==> src/rtl/fir_inverse_iir.sv <==
// All-pole IIR that undoes a direct-form FIR encoder:
// y[n] = x[n] - sum a[k]*y[n-1-k], one shared multiply per cycle.
module fir_inverse_iir #(
  parameter int WIDTH = 32,
  parameter int ORDER = 8,
  parameter int SCALE = 14
) (
  input  logic                      clk,
  input  logic                      reset,
  input  logic [ORDER*WIDTH-1:0]    coeffs,
  input  logic                      in_valid,
  output logic                      in_ready,
  input  logic signed [WIDTH-1:0]   x_in,
  output logic                      out_valid,
  input  logic                      out_ready,
  output logic signed [WIDTH-1:0]   y_out,
  output logic                      overflow
);

  localparam int AW = 2*WIDTH + $clog2(ORDER) + 1;
  localparam int KW = (ORDER > 1) ? $clog2(ORDER) : 1;
  localparam logic [KW-1:0] K_LAST = KW'(ORDER - 1);

  localparam logic [1:0] S_IDLE = 2'd0;
  localparam logic [1:0] S_MAC  = 2'd1;
  localparam logic [1:0] S_OUT  = 2'd2;

  logic [1:0]               state;
  logic [KW-1:0]            k;
  logic signed [AW-1:0]     acc;
  logic signed [AW-1:0]     acc_next;
  logic signed [AW-1:0]     shifted;
  logic signed [2*WIDTH-1:0] prod;
  logic signed [WIDTH-1:0]  sat_val;
  logic                     clamp;
  logic signed [WIDTH-1:0]  hist [ORDER];
  logic signed [WIDTH-1:0]  coef [ORDER];

  for (genvar g = 0; g < ORDER; g++) begin : g_coef
    assign coef[g] = coeffs[g*WIDTH +: WIDTH];
  end

  assign in_ready  = (state == S_IDLE);
  assign out_valid = (state == S_OUT);

  always_comb begin
    prod     = (2*WIDTH)'(coef[k]) * (2*WIDTH)'(hist[k]);
    acc_next = acc - AW'(prod);
    shifted  = acc_next >>> SCALE;
    // Result fits only if every bit above the output sign bit matches it.
    clamp    = !((&shifted[AW-1:WIDTH-1]) || !(|shifted[AW-1:WIDTH-1]));
    if (!clamp)
      sat_val = shifted[WIDTH-1:0];
    else if (shifted[AW-1])
      sat_val = {1'b1, {(WIDTH-1){1'b0}}};
    else
      sat_val = {1'b0, {(WIDTH-1){1'b1}}};
  end

  always_ff @(posedge clk or posedge reset) begin
    if (reset) begin
      state    <= S_IDLE;
      k        <= '0;
      acc      <= '0;
      y_out    <= '0;
      overflow <= 1'b0;
      for (int unsigned i = 0; i < ORDER; i++)
        hist[i] <= '0;
    end else begin
      case (state)
        S_IDLE: begin
          if (in_valid) begin
            acc   <= AW'(x_in) <<< SCALE;
            k     <= '0;
            state <= S_MAC;
          end
        end
        S_MAC: begin
          acc <= acc_next;
          if (k == K_LAST) begin
            k     <= '0;
            y_out <= sat_val;
            state <= S_OUT;
            if (clamp)
              overflow <= 1'b1;
          end else begin
            k <= k + KW'(1);
          end
        end
        S_OUT: begin
          if (out_ready) begin
            hist[0] <= y_out;
            for (int unsigned i = 1; i < ORDER; i++)
              hist[i] <= hist[i-1];
            state <= S_IDLE;
          end
        end
        default: state <= S_IDLE;
      endcase
    end
  end

endmodule

==> config.mk <==
export PLATFORM = asap7
export DESIGN_NAME = fir_inverse_iir
export DESIGN_NICKNAME = d
export VERILOG_FILES = /design/src/rtl/fir_inverse_iir.sv
export SDC_FILE = /design/constraint.sdc
export NUM_CORES = 2
export LEC_CHECK = 0
export BUFFER_PORTS_ARGS = -buffer_cell BUFx2_ASAP7_75t_R
export CELL_PAD_IN_SITES_DETAIL_PLACEMENT = 0
export CELL_PAD_IN_SITES_GLOBAL_PLACEMENT = 1
export CORE_UTILIZATION = 31
export CORNER = BC
export DETAILED_ROUTE_END_ITERATION = 8
export PLACE_DENSITY = 0.7
export SLEW_MARGIN = 10
export SYNTH_ARGS = -nofsm -noshare
export SYNTH_HDL_FRONTEND = slang
export SYNTH_SLANG_ARGS = --single-unit
==> constraint.sdc <==
# times in ps, capacitances in fF
create_clock -name clk -period 1682 [get_ports clk]
set_input_delay 168.2 -clock clk [delete_from_list [all_inputs] [get_ports clk]]
set_output_delay 168.2 -clock clk [all_outputs]
set_load 3 [all_outputs]
==> flow_metrics.env <==
export IMPL_maxSlewHeadroom_pct=-1.89
export IMPL_yosysTopAreaCellShare_pct=25.4
export IMPL_hold_slack_ps=39.6
export IMPL_pin_count=327
export IMPL_drc=0
export IMPL_cts_hold_buffers_added=0
export IMPL_period_minus_slack_ps=1536
export IMPL_routed_via_density=7.23
export IMPL_timing_final_crit_share_pct=91.3
export IMPL_wl_per_cell_um=2.72
export IMPL_critPathCaptureType="flip-flop"
export IMPL_yosysMostFrequentCell="INVx1"
export IMPL_area_delta_synth_final_pct=5.04
export IMPL_grt_pass1_vias=61900
export IMPL_die_h_um=55.9
export IMPL_numCtsBuffers=20
export IMPL_fmax_mhz=651
export IMPL_arrival_ps=1588
export IMPL_route_layer_m2_wl_um=8600
export IMPL_tritoncts="done"
export IMPL_cts_root_buf="BUFx16f"
export IMPL_ys_ff_latch=362
export IMPL_dp_hpwl_um=19600
export IMPL_synth_top_flop_cell="DFFASRHQNx1"
export IMPL_netlist_area_um2=902
export IMPL_cp_max_fo=129
export IMPL_finalSetupTns_ps=0
export IMPL_grt_max_degree=130
export IMPL_cts_setup_buffers=0
export IMPL_cp_slowest_stage_delay_ps=124
export IMPL_dr_pass1_iters=4
export IMPL_wl_m3_um=12700
export IMPL_synth_async_reset_ratio_pct=100
export IMPL_synth_area_leaders="FAx1, DFFASRHQNx1, NAND2x1"
export IMPL_slew_viol_final=23
export IMPL_start_kind="flip-flop"
export IMPL_cts_sinks=362
export IMPL_clkLatencyLatePin_ps=71
export IMPL_synth_xor_area_share_pct=7.33
export IMPL_portBuffers=326
export IMPL_drive_gt1_share_pct=22.5
export IMPL_finalHoldViolCount=0
export IMPL_ctsResizeCount=0
export IMPL_ant_nets=0
export IMPL_worstMarginPinSlew_ps=326
export IMPL_clk_pin_slew_ps=19
export IMPL_die_w_um=55.9
export IMPL_rsz0062_at_grt="no"
export IMPL_initial_core_util_pct=31.1
export IMPL_postSynthCellCount=8091
export IMPL_synthAdderAreaFrac_pct=26.6
export IMPL_synth_comb_area_leader="adder cells"
export IMPL_synth_cell_types=50
export IMPL_yosys_area_share_simple_pct=22.5
export IMPL_crit_top_cell="FAx1"
export IMPL_yosys_warnings=1
export IMPL_grt_pass1_wl_um=36800
export IMPL_h_tree_depth=1
export IMPL_drt_wl_total_um=24600
export IMPL_die_area_um2=3130
export IMPL_setup_violations_final=0
export IMPL_finalWeightedCongestion=0.609
export IMPL_design_core_area_um2=2900
export IMPL_path_class="flip-flop to flip-flop"
export IMPL_min_delay_path_class="flip-flop to flip-flop"
export IMPL_grt_ovfl_total=0
export IMPL_status="complete, but fails checks"
export IMPL_dr_total_vias=65500
export IMPL_synth_largest_area_cell="FAx1"
export IMPL_grt_use_total_pct=9.34
export IMPL_wl_m4_um=2880
export IMPL_syn_area_per_cell_um2=0.111
export IMPL_worstPathRequired_ps=1734
export IMPL_synth_compound_area_share_pct=13.1
export IMPL_clk_path_buf_depth=3
export IMPL_diodes=0
export IMPL_cp_slowest_cell="FAx1"
export IMPL_violations="slew limit"
export IMPL_yosysSeqAreaShare_pct=15.2
export IMPL_layout_nets=9865
export IMPL_dr_first_iter_drc_count=1426
export IMPL_max_cap_viol_count=0
export IMPL_core_rowCount=199
export IMPL_synthTopCellsByCount="INVx1, NAND2x1, FAx1"
export IMPL_finalClockSkew_ps=11.1
path summary, 6_finish.rpt:
path | depth (start not counted) | slack, ps | startpoint | to
min | 1 | 40 | acc[5] | acc[5]
min reg2reg | 1 | 40 | acc[5] | acc[5]
max | 39 | 146 | k[1] | y_out[10]
max reg2reg | 39 | 146 | k[1] | y_out[10]
min in group asynchronous | 2 | 109 | reset | hist[230]
max in group asynchronous | 4 | 1315 | reset | hist[41]
through the flow:
stage	cells	setup slack, ps	util (%)	cell area, um^2
6_report	9062	146	32.7	947
5_1_grt	9062	107	32.7	947
4_1_cts	9059	165	32.7	946
3_5_place_dp	9024	170	32.3	934
3_3_place_gp	9024	187	32.3	934
2_1_floorplan	8452	419	-	918
metal layers:
metal / GRT usage [%] / share of wire (%) / up-vias
M1: - / - / 21700
M7: 0 / 0.0041 / -
M2: 21.7 / 35 / 39100
M5: 1.00 / 1.7 / 4
M4: 2.43 / 12 / 259
M3: 20.1 / 52 / 4448
M6: 0 / 0 / 2
area by class of cell:
| class | count | area, um^2 |
|---|---|---|
| fillers | 13900 | 1950 |
| multi-input cells | 4918 | 627 |
| flip-flops and latches | 362 | 137 |
| inverters | 2362 | 103 |
| repair buffers | 424 | 34.3 |
| well taps | 599 | 17.5 |
| tie cells | 362 | 15.8 |
| clock buffers | 29 | 9.84 |
| clock inverters | 6 | 2.03 |
cells in the final DEF, fill, tap and decap left out, types with 29 or more instances in the layout:
| master | count |
|---|---|
| INVx1 | 2358 |
| NAND2x1 | 1485 |
| FAx1 | 1123 |
| DFFASRHQNx1 | 362 |
| TIEHIx1 | 362 |
| BUFx2 | 329 |
| OA21x2 | 292 |
| OA211x2 | 252 |
| AND2x2 | 243 |
| XNOR2x2 | 236 |
| OR3x1 | 188 |
| XOR2x2 | 176 |
| AO21x1 | 129 |
| OR2x2 | 114 |
| NOR2x1 | 108 |
| OAI21x1 | 88 |
| MAJx2 | 83 |
| AOI21x1 | 74 |
| BUFx3 | 74 |
| AO221x1 | 59 |
| AND3x1 | 57 |
| AOI221x1 | 31 |
| AND4x1 | 29 |
kinds of logic after synthesis:
group / after synthesis
buffers and inverters: 2810
and+or+nand+nor: 2287
adders and majority gates: 1206
AOI/OAI and AO/OA: 1013
xor gates and xnor gates: 412
DFF: 362
other: 1
critical path: cells and delay by family (launching register included):
family / cells / cell delay [ps]
DFF: 1 / 41
xor gates and xnor gates: 2 / 79
and+or+nand+nor: 12 / 354
adders and majority gates: 8 / 358
AOI/OAI and AO/OA: 5 / 103
buffers and inverters: 12 / 319
registers in the layout (all words and copies together) (netlist names):
signal	count
k	3
hist	256
state	2
acc	68
y_out	32
overflow	1
Power is left out: the tool's default activity adds up to more than one toggle a clock period on the data nets, which glitch-free logic cannot reach.
